==> config.mk <==
export PLATFORM = ihp-sg13g2
export DESIGN_NAME = imem_writer_flat
export DESIGN_NICKNAME = d
export VERILOG_FILES = /design/src/rtl/imem_writer_if.sv /design/src/rtl/imem_writer.sv /design/src/flat_wrapper.sv
export SDC_FILE = /design/constraint.sdc
export NUM_CORES = 1
export LEC_CHECK = 0
export ABC_CLOCK_PERIOD_IN_PS = 2300
export CORE_MARGIN = 22
export CORE_UTILIZATION = 60
export CTS_CLUSTER_SIZE = 5
export DETAILED_ROUTE_END_ITERATION = 12
export DONT_BUFFER_PORTS = 1
export GPL_ROUTABILITY_DRIVEN = 0
export GPL_TIMING_DRIVEN = 0
export PLACE_DENSITY = 0.88
export SLEW_MARGIN = 5
export SYNTH_ARGS = -nofsm -noshare
export SYNTH_HDL_FRONTEND = slang
export SYNTH_SLANG_ARGS = --single-unit
==> constraint.sdc <==
create_clock -name clk_i -period 2.3 [get_ports clk_i]
set_clock_uncertainty 0.2 [all_clocks]
set_input_delay 0.46 -clock clk_i [delete_from_list [all_inputs] [get_ports clk_i]]
set_output_delay 0.46 -clock clk_i [all_outputs]
set_load 0.03 [all_outputs]
==> src/rtl/imem_writer_if.sv <==
// imem_writer_if -- bundle of the instruction-writer handshake and the
// instruction-memory byte write port.
//
// Signals (directions as seen by the writer, modport slave):
//   in_valid_i / in_ready_o          instruction handshake
//   icode_i, ifun_i, rA_i, rB_i      Y86-64 instruction fields (4 bits each)
//   valC_i                           64-bit constant word
//   set_addr_i / addr_i              load the write pointer (10 bits)
//   mem_we_o / mem_addr_o / mem_data_o  registered byte write port
//   wr_ptr_o                         next free byte address
//   done_o                           pulse with the last byte of an instruction
//   err_o / err_code_o               sticky error, 01 bad icode, 10 overflow
//   instr_cnt_o                      completed instruction count (wraps)
//
// Handshake: an instruction transfers on a rising clock edge where
// in_valid_i && in_ready_o. The source holds the fields stable while
// in_valid_i is high and waiting; in_ready_o never depends on in_valid_i.
interface imem_writer_if;
    logic        in_valid_i;
    logic        in_ready_o;
    logic [3:0]  icode_i;
    logic [3:0]  ifun_i;
    logic [3:0]  rA_i;
    logic [3:0]  rB_i;
    logic [63:0] valC_i;
    logic        set_addr_i;
    logic [9:0]  addr_i;
    logic        mem_we_o;
    logic [9:0]  mem_addr_o;
    logic [7:0]  mem_data_o;
    logic [9:0]  wr_ptr_o;
    logic        done_o;
    logic        err_o;
    logic [1:0]  err_code_o;
    logic [15:0] instr_cnt_o;

    // Writer side.
    modport slave (
        input  in_valid_i, icode_i, ifun_i, rA_i, rB_i, valC_i,
               set_addr_i, addr_i,
        output in_ready_o, mem_we_o, mem_addr_o, mem_data_o, wr_ptr_o,
               done_o, err_o, err_code_o, instr_cnt_o
    );

    // Instruction source / memory side.
    modport master (
        output in_valid_i, icode_i, ifun_i, rA_i, rB_i, valC_i,
               set_addr_i, addr_i,
        input  in_ready_o, mem_we_o, mem_addr_o, mem_data_o, wr_ptr_o,
               done_o, err_o, err_code_o, instr_cnt_o
    );
endinterface

==> src/rtl/imem_writer.sv <==
// imem_writer -- serialises Y86-64 instructions into an instruction memory,
// one byte per clock, at consecutive addresses starting at the write pointer.
//
// Ports:
//   clk_i        system clock (rising edge)
//   rst_i        synchronous active-high reset
//   bus          imem_writer_if.slave (handshake, fields, byte write port,
//                pointer, done pulse, sticky error, instruction counter)
//   dbg_state_o  current FSM state: 0 IDLE, 1 WRITE, 2 ERROR
//
// Encoding: byte0 = {icode,ifun}; byte1 = {rA,rB} when register ids are
// present; then valC, 8 bytes little-endian. Instruction length is 1, 2, 9
// or 10 bytes.
//
// Timing: the first byte is registered on the acceptance edge, so mem_we_o
// is high the cycle after acceptance. The FSM stays in WRITE for exactly N
// cycles (one per byte shown on the port) and returns to IDLE after the
// last one, so in_ready_o is low for N cycles per instruction.
module imem_writer (
    input  logic            clk_i,
    input  logic            rst_i,
    imem_writer_if.slave    bus,
    output logic [1:0]      dbg_state_o
);

    typedef enum logic [1:0] {
        ST_IDLE  = 2'd0,
        ST_WRITE = 2'd1,
        ST_ERROR = 2'd2
    } state_t;

    state_t      state_q, state_d;
    logic [9:0]  ptr_q, ptr_d;
    logic [71:0] buf_q, buf_d;     // bytes still to emit, lowest byte next
    logic [3:0]  rem_q, rem_d;     // bytes left after the one on the port
    logic        we_q, we_d;
    logic [9:0]  addr_q, addr_d;
    logic [7:0]  data_q, data_d;
    logic        done_q, done_d;
    logic        err_q, err_d;
    logic [1:0]  code_q, code_d;
    logic [15:0] cnt_q, cnt_d;

    logic        in_ready;
    logic        xfer;
    logic        need_regs;
    logic        need_valc;
    logic        bad_icode;
    logic [3:0]  len;
    logic [9:0]  base;
    logic [10:0] last_addr;
    logic [79:0] enc;

    assign in_ready = (state_q == ST_IDLE) && !rst_i;
    assign xfer     = bus.in_valid_i && in_ready;

    // Decode of the offered instruction. A simultaneous set_addr_i moves
    // the base address before the instruction is placed.
    always_comb begin
        need_regs = 1'b0;
        need_valc = 1'b0;
        enc       = '0;
        case (bus.icode_i)
            4'h2, 4'h6, 4'hA, 4'hB: need_regs = 1'b1;
            4'h3, 4'h4, 4'h5: begin
                need_regs = 1'b1;
                need_valc = 1'b1;
            end
            4'h7, 4'h8:             need_valc = 1'b1;
            default: begin
                need_regs = 1'b0;
                need_valc = 1'b0;
            end
        endcase
        bad_icode = (bus.icode_i >= 4'hC);
        len       = 4'd1 + {3'b000, need_regs} + (need_valc ? 4'd8 : 4'd0);
        base      = bus.set_addr_i ? bus.addr_i : ptr_q;
        // 11-bit sum so the overflow bit is visible.
        last_addr = {1'b0, base} + {7'b0000000, len} - 11'd1;
        enc[7:0]  = {bus.icode_i, bus.ifun_i};
        if (need_regs) begin
            enc[15:8] = {bus.rA_i, bus.rB_i};
            if (need_valc) enc[79:16] = bus.valC_i;
        end else if (need_valc) begin
            enc[71:8] = bus.valC_i;
        end
    end

    // Next-state and datapath.
    always_comb begin
        state_d = state_q;
        ptr_d   = ptr_q;
        buf_d   = buf_q;
        rem_d   = rem_q;
        we_d    = 1'b0;
        addr_d  = addr_q;
        data_d  = data_q;
        done_d  = 1'b0;
        err_d   = err_q;
        code_d  = code_q;
        cnt_d   = cnt_q;
        case (state_q)
            ST_IDLE: begin
                if (xfer) begin
                    ptr_d = base;
                    if (bad_icode) begin
                        err_d   = 1'b1;
                        code_d  = 2'b01;
                        state_d = ST_ERROR;
                    end else if (last_addr[10]) begin
                        err_d   = 1'b1;
                        code_d  = 2'b10;
                        state_d = ST_ERROR;
                    end else begin
                        // Emit byte0 now; the rest drains from buf_q.
                        we_d    = 1'b1;
                        addr_d  = base;
                        data_d  = enc[7:0];
                        buf_d   = enc[79:8];
                        rem_d   = len - 4'd1;
                        ptr_d   = base + 10'd1;
                        state_d = ST_WRITE;
                        if (len == 4'd1) begin
                            done_d = 1'b1;
                            cnt_d  = cnt_q + 16'd1;
                        end
                    end
                end else if (bus.set_addr_i) begin
                    ptr_d = bus.addr_i;
                end
            end
            ST_WRITE: begin
                if (rem_q == 4'd0) begin
                    // Last byte was on the port this cycle.
                    state_d = ST_IDLE;
                end else begin
                    we_d   = 1'b1;
                    addr_d = ptr_q;
                    data_d = buf_q[7:0];
                    buf_d  = {8'h00, buf_q[71:8]};
                    rem_d  = rem_q - 4'd1;
                    ptr_d  = ptr_q + 10'd1;
                    if (rem_q == 4'd1) begin
                        done_d = 1'b1;
                        cnt_d  = cnt_q + 16'd1;
                    end
                end
            end
            ST_ERROR: begin
                state_d = ST_ERROR;
            end
            default: begin
                state_d = ST_IDLE;
            end
        endcase
    end

    always_ff @(posedge clk_i) begin
        if (rst_i) begin
            state_q <= ST_IDLE;
            ptr_q   <= '0;
            buf_q   <= '0;
            rem_q   <= '0;
            we_q    <= 1'b0;
            addr_q  <= '0;
            data_q  <= '0;
            done_q  <= 1'b0;
            err_q   <= 1'b0;
            code_q  <= 2'b00;
            cnt_q   <= '0;
        end else begin
            state_q <= state_d;
            ptr_q   <= ptr_d;
            buf_q   <= buf_d;
            rem_q   <= rem_d;
            we_q    <= we_d;
            addr_q  <= addr_d;
            data_q  <= data_d;
            done_q  <= done_d;
            err_q   <= err_d;
            code_q  <= code_d;
            cnt_q   <= cnt_d;
        end
    end

    assign bus.in_ready_o  = in_ready;
    assign bus.mem_we_o    = we_q;
    assign bus.mem_addr_o  = addr_q;
    assign bus.mem_data_o  = data_q;
    assign bus.wr_ptr_o    = ptr_q;
    assign bus.done_o      = done_q;
    assign bus.err_o       = err_q;
    assign bus.err_code_o  = code_q;
    assign bus.instr_cnt_o = cnt_q;
    assign dbg_state_o     = state_q;

endmodule

==> src/flat_wrapper.sv <==
// flat-port wrapper written by rule: the top's interface ports become plain ports
module imem_writer_flat 
  (clk_i, rst_i, dbg_state_o, bus_in_valid_i, bus_icode_i, bus_ifun_i, bus_rA_i, bus_rB_i, bus_valC_i, bus_set_addr_i, bus_addr_i, bus_in_ready_o, bus_mem_we_o, bus_mem_addr_o, bus_mem_data_o, bus_wr_ptr_o, bus_done_o, bus_err_o, bus_err_code_o, bus_instr_cnt_o);
  imem_writer_if bus_i ();
  input  logic clk_i;
  input  logic rst_i;
  output logic [1:0] dbg_state_o;
  input wire logic [$bits(bus_i.in_valid_i)-1:0] bus_in_valid_i;
  input wire logic [$bits(bus_i.icode_i)-1:0] bus_icode_i;
  input wire logic [$bits(bus_i.ifun_i)-1:0] bus_ifun_i;
  input wire logic [$bits(bus_i.rA_i)-1:0] bus_rA_i;
  input wire logic [$bits(bus_i.rB_i)-1:0] bus_rB_i;
  input wire logic [$bits(bus_i.valC_i)-1:0] bus_valC_i;
  input wire logic [$bits(bus_i.set_addr_i)-1:0] bus_set_addr_i;
  input wire logic [$bits(bus_i.addr_i)-1:0] bus_addr_i;
  output wire logic [$bits(bus_i.in_ready_o)-1:0] bus_in_ready_o;
  output wire logic [$bits(bus_i.mem_we_o)-1:0] bus_mem_we_o;
  output wire logic [$bits(bus_i.mem_addr_o)-1:0] bus_mem_addr_o;
  output wire logic [$bits(bus_i.mem_data_o)-1:0] bus_mem_data_o;
  output wire logic [$bits(bus_i.wr_ptr_o)-1:0] bus_wr_ptr_o;
  output wire logic [$bits(bus_i.done_o)-1:0] bus_done_o;
  output wire logic [$bits(bus_i.err_o)-1:0] bus_err_o;
  output wire logic [$bits(bus_i.err_code_o)-1:0] bus_err_code_o;
  output wire logic [$bits(bus_i.instr_cnt_o)-1:0] bus_instr_cnt_o;
  assign bus_i.in_valid_i = bus_in_valid_i;
  assign bus_i.icode_i = bus_icode_i;
  assign bus_i.ifun_i = bus_ifun_i;
  assign bus_i.rA_i = bus_rA_i;
  assign bus_i.rB_i = bus_rB_i;
  assign bus_i.valC_i = bus_valC_i;
  assign bus_i.set_addr_i = bus_set_addr_i;
  assign bus_i.addr_i = bus_addr_i;
  assign bus_in_ready_o = bus_i.in_ready_o;
  assign bus_mem_we_o = bus_i.mem_we_o;
  assign bus_mem_addr_o = bus_i.mem_addr_o;
  assign bus_mem_data_o = bus_i.mem_data_o;
  assign bus_wr_ptr_o = bus_i.wr_ptr_o;
  assign bus_done_o = bus_i.done_o;
  assign bus_err_o = bus_i.err_o;
  assign bus_err_code_o = bus_i.err_code_o;
  assign bus_instr_cnt_o = bus_i.instr_cnt_o;
  imem_writer u_core (.clk_i(clk_i), .rst_i(rst_i), .bus(bus_i), .dbg_state_o(dbg_state_o));
endmodule
Word-level counts from Yosys, hierarchy flattened
Index checks and enable logic that the tools add are counted.
{"block": "word_totals", "output_inout_bits": 52, "inputBits": 94, "register_bits": 127, "elab_cells": 115}
{"block": "classes", "order_cmp": 1, "n_reduce_logical": 14, "eq_ne": 20, "addsub": 9, "mux": 60}
{"cell": "72-bit 2-to-1 mux", "count": 4}
{"cell": "72-bit one-hot mux with 2 select lines", "count": 1}
{"cell": "64-bit 2-to-1 mux", "count": 2}
{"cell": "16-bit 2-to-1 mux", "count": 6}
{"cell": "10-bit 2-to-1 mux", "count": 9}
{"cell": "8-bit 2-to-1 mux", "count": 5}
{"cell": "10-bit one-hot mux with 2 select lines", "count": 2}
{"cell": "16-bit one-hot mux with 2 select lines", "count": 1}
{"cell": "10-bit by 1-bit adder with 10-bit output (second input constant)", "count": 2}
{"cell": "4-bit 2-to-1 mux", "count": 5}
{"cell": "16-bit by 1-bit adder with 16-bit output (second input constant)", "count": 1}
{"cell": "4-bit by 3-bit == test with 1-bit output (second input constant)", "count": 4}
{"cell": "8-bit one-hot mux with 2 select lines", "count": 1}
{"cell": "1-bit 2-to-1 mux", "count": 14}
{"cell": "4-bit == test (second input constant)", "count": 3}
{"cell": "2-bit 2-to-1 mux", "count": 6}
{"cell": "10-bit by 4-bit adder with 11-bit output", "count": 1}
{"cell": "11-bit by 1-bit subtractor with 11-bit output (second input constant)", "count": 1}
{"cell": "4-bit by 1-bit == test with 1-bit output (second input constant)", "count": 2}
{"cell": "4-bit by 2-bit == test with 1-bit output (second input constant)", "count": 2}
{"cell": "2-bit inequality test (second input constant)", "count": 4}
{"cell": "4-bit one-hot mux with 2 select lines", "count": 1}
{"cell": "4-bit by 1-bit subtractor with 4-bit output (second input constant)", "count": 2}
{"cell": "7-bit AND reduction", "count": 1}
{"cell": "18 further kinds", "count": 24}

Longest topological paths before layout
{"block": "depth", "depth_word": 11, "ltp_mapped": 13, "depth_no_buf": 7}

Worst setup path after synthesis
OpenSTA, ideal clock, no wires.
{"block": "synth_path", "kind": "input to register", "start": "in rst_i", "end": "reg u_core.cnt_q[15] (netlist: u_core.bus.instr_cnt_o[15])", "stages": 9, "t_required_ns": 1.979, "t_arrival_ns": 1.663, "slack_ns": 0.316, "path_buffers": 2, "setup_ns": 0.121, "cell_sequence": "buf_4 nor3_2 nand4_1 a21oi_2 and3_1 buf_8 nand4_1 xor2_1 nor2_2"}
{"block": "synth_between", "elab_chain_len": 5}
{"element": "from (decl)", "line_no": "flat_wrapper.sv:6", "source": "input logic rst_i;"}
{"element": "1-bit logical NOT", "line_no": "imem_writer.sv:54", "source": "assign in_ready = (state_q == ST_IDLE) && !rst_i;"}
{"element": "1-bit logical AND", "line_no": "imem_writer.sv:54"}
{"element": "named net bus_in_ready_o", "line_no": "flat_wrapper.sv:16", "source": "output wire logic [$bits(bus_i.in_ready_o)-1:0] bus_in_ready_o;"}
{"element": "1-bit logical AND", "line_no": "imem_writer.sv:55", "source": "assign xfer = bus.in_valid_i && in_ready;"}
{"element": "2-bit by 1-bit inequality test with 1-bit output (no line)"}
{"element": "7-bit AND reduction (no line)"}
{"element": "to (signal assigned)", "line_no": "imem_writer.sv:182", "source": "cnt_q <= cnt_d;"}
{"element": "to (decl)", "line_no": "imem_writer.sv:42", "source": "logic [15:0] cnt_q, cnt_d;"}
The timed path passes the listed nets, and every way through them passes these cells.
A chain may end at the register's enable or synchronous reset.

Worst setup path after layout
{"block": "layout_path", "start": "reg u_core.state_q[1] (netlist: u_core.dbg_state_o[1])", "end": "reg u_core.buf_q[53]"}
{"block": "layout_between", "elab_chain_len": 5, "word_cells_on_any_way": 11, "cone_classes": "eq/ne (5); mux (1); reduce/logical (5)"}
{"element": "from (decl)", "line_no": "imem_writer.sv:32", "source": "state_t state_q, state_d;"}
{"element": "from (signal assigned)", "line_no": "imem_writer.sv:172", "source": "state_q <= state_d;"}
{"element": "2-bit logical NOT", "line_no": "imem_writer.sv:54"}
{"element": "1-bit logical AND", "line_no": "imem_writer.sv:54"}
{"element": "named net bus_in_ready_o", "line_no": "flat_wrapper.sv:16"}
{"element": "1-bit logical AND", "line_no": "imem_writer.sv:55"}
{"element": "2-bit by 1-bit inequality test with 1-bit output (no line)"}
{"element": "5-bit AND reduction (no line)"}
{"element": "to (signal assigned)", "line_no": "imem_writer.sv:174", "source": "buf_q <= buf_d;"}
{"element": "to (decl)", "line_no": "imem_writer.sv:34", "source": "logic [71:0] buf_q, buf_d;"}
The timed path passes the listed nets, and every way through them passes these cells.

==> results.yml <==
run_status:
  status: "complete, but fails checks"
  violations: "max-fanout violations"
floorplanning:
  rows: 41
  tap_cells: 0
  die_x_um: 201
  core_area_sq_um: 24300
  start_util_pct: 60.9
  die_y_um: 201
  ioPinCount: 146
  fp.dieArea_sq_um: 40300
placement:
  io_buffers: 0
  place_hpwl_mm: 29.2
global_route:
  grt_antenna_before_repair: 0
  grt_util_all_layers_pct: 12.4
  grt_max_degree: 17
  overflow: 0
  grt_pass1_wl_mm: 54.8
  grt_pass1_vias: 7276
final_layout:
  drive_above_1_share_pct: 21.8
  nets: 1208
  areaGrowthSynthToFinish_pct: 21.9
  antennaDiodeCount: 0
setup_path:
  critPathMaxStageDelay_ns: 0.34
  worstSetupEndpointType: "flop"
  path_class: "reg2reg"
  crit_chain: "buf_16 > buf_4 > nor3_2 > nand3_1 > buf_4 > o21ai_1 > buf_2 > buf_8 > buf_4 > buf_1 > nor2_1 > nor3_2"
  cpMostUsedCell: "buf_4"
  start_kind: "flop"
  cp_max_fo: 8
  critPathSlowestCell: "nor3_2"
  worstPathArrival_ns: 2.27
  cp.required_ns: 2.33
  rr_worst_depth: 12
yosys:
  synthDistinctLibCells: 36
  synth_ff_type: "dfrbpq_1"
  yosysMostFrequentCell: "dfrbpq_1"
  ys_seq_elements: 127
  syn_inst: 853
  synthTopCellsByCount: "dfrbpq_1 (127), nor2_1 (114), a221oi_1 (68)"
  yosysSeqAreaShare_pct: 42.2
  synth_area_sq_um: 14800
  synthDominantCellAreaShare_pct: 42.2
  synth.area.top_cells: "dfrbpq_1 (42%), mux2_1 (7.5%), nor3_2 (6.7%), a221oi_1 (6.7%), nor2_1 (5.6%)"
  yosys_warnings: 1
  syn_avg_cell_area_sq_um: 17.3
  yosys.area.top_type: "dfrbpq_1"
hold_path:
  whs_path_depth: 2
  hp-class: "in2reg"
clocking:
  cts_tree: "done"
  insertion_delay_ns: 0.37
  cts-htree-levels: 5
  cts.sinks: 127
  clk_path_buf_depth: 3
  cts_inserted_buffers: 49
  clkTransAtPathRegs_ns: 0.02
  clockRootBuffer: "buf_8"
route:
  wl_mm: 37.8
  vias_per_cell: 6.70
  antenna_left: 0
  num_vias: 7459
  drt_first_pass_iters: 5
  wire_per_inst_um: 34.0
  drc_errors: 0
  drtIter0Drc: 674
power_and_ir_drop:
  max-vdd-ir-drop_v: 0.00922
  total_power_mw: 7.24
  p_leak_nw: 528
  p_per_area_nw_per_um2: 402
sta:
  hold_violations: 0
  slew_headroom_pct: 74.9
  post-route-period-util_pct: 97.2
  max_freq_ghz: 0.447
  tightest_slew_ns: 0.630
  setup_viol: 0
  period_needed_ns: 2.24
  drv_fanout: 1
  slew_viol_final: 0
  tns_ns: 0
job:
  cap_violations: 0
## sequential cells by signal, summed over array words and instances, names as in the netlist, 2 cells and up
name and flops:
u_core.buf_q 72, u_core.bus.err_code_o 2, u_core.bus.instr_cnt_o 16, u_core.bus.mem_addr_o 10, u_core.bus.mem_data_o 8, u_core.bus.wr_ptr_o 10, u_core.dbg_state_o 2, u_core.rem_q 4
## through the flow
step	cells	worst slack [ns]	area, sq um	hold WS, ns	utilization, %
3_3_place_gp	979	0.122	15700	0.0840	64.6
2_1_floorplan	979	0.316	15700	0.0755	-
6_report	1113	0.0642	18000	0.0298	74.2
4_1_cts	1105	0.00713	17900	0.00278	73.6
3_5_place_dp	1045	-0.794	16200	0.0882	66.6
5_1_grt	1113	-0.0240	18000	0.00330	74.2
## layout by cell type, fill, tap and decap left out, types with 5 or more instances in the layout
cell type      count
a21oi_1           38
xnor2_1           11
nand4_1            6
and2_1            16
a21oi_2           22
nand2_1           53
nand3_1           24
dfrbpq_2           6
buf_16            26
nor3_1            24
dlygate4sd3_1      7
nand2_2           25
buf_8             47
dfrbpq_1         121
inv_1             18
mux2_1            61
buf_4             20
nor2_1           113
buf_1             89
nand2b_1           6
a221oi_1          68
o21ai_1           40
a21o_1             7
nor3_2            61
a22oi_1            5
xor2_1            16
nor2b_1            6
tiehi            127
buf_2             31
## where the power goes
group	switching [mW]	internal (mW)	total [mW]
Combinational	0.536	0.429	0.965
Sequential	0.134	3.22	3.36
Clock	0.860	2.06	2.92
## area by class of cell
type / instances / area (sq um)
clock buffers: 49 / 1500
repair buffers: 84 / 782
clock inverters: 1 / 5.44
plain buffers: 87 / 1330
multi-input cells: 620 / 7110
flip-flops and latches: 127 / 6230
inverters: 18 / 103
fillers: 1044 / 6260
tie cells: 127 / 922
## worst paths after layout
path	from	end	slack [ns]
worst min register to register	u_core.buf_q[4]$_SDFFE_PP0P_	u_core.buf_q[4]$_SDFFE_PP0P_	0.10
worst max-delay path	u_core.dbg_state_o[1]$_SDFFE_PP0P_	u_core.buf_q[53]$_SDFFE_PP0P_	0.06
worst max register to register	u_core.dbg_state_o[1]$_SDFFE_PP0P_	u_core.buf_q[53]$_SDFFE_PP0P_	0.06
worst min-delay path	bus_valC_i[63]	u_core.buf_q[71]$_SDFFE_PP0P_	0.03
## critical path, delay by kind of cell, from the launching register on
kind	cells	cell delay, ns
buf+inv	7	0.81
simple gates	4	0.77
flops	1	0.24
compound gates	1	0.10
## cells by family (layout without fill, tap and decap cells)
| group | Yosys count | in the layout | synth area share (%) |
|---|---|---|---|
| simple gates | 352 | 352 | 23.3 |
| flops | 127 | 127 | 42.2 |
| mux | 61 | 61 | 7.50 |
| compound gates | 180 | 180 | 14.6 |
| other cells | 1 | 127 | 0.0492 |
| xor+xnor | 27 | 27 | 2.66 |
| buf+inv | 105 | 239 | 9.69 |
## what timing repair did
item,in CTS,in global routing
hold endpoints to repair,6,1
setup endpoints to repair,89,83
gates resized for setup,24,16
pin swaps,4,5
hold buffers,6,1
setup buffers,4,7
## layer usage
layer	vias to the layer above	track usage, %	wire [um]
Metal4	6	1.08	3130
Metal2	3479	31.0	18100
Metal5	-	0	71
Metal3	440	19.1	16600
Metal1	3534	-	-
Power figures use the tool's default switching activity.
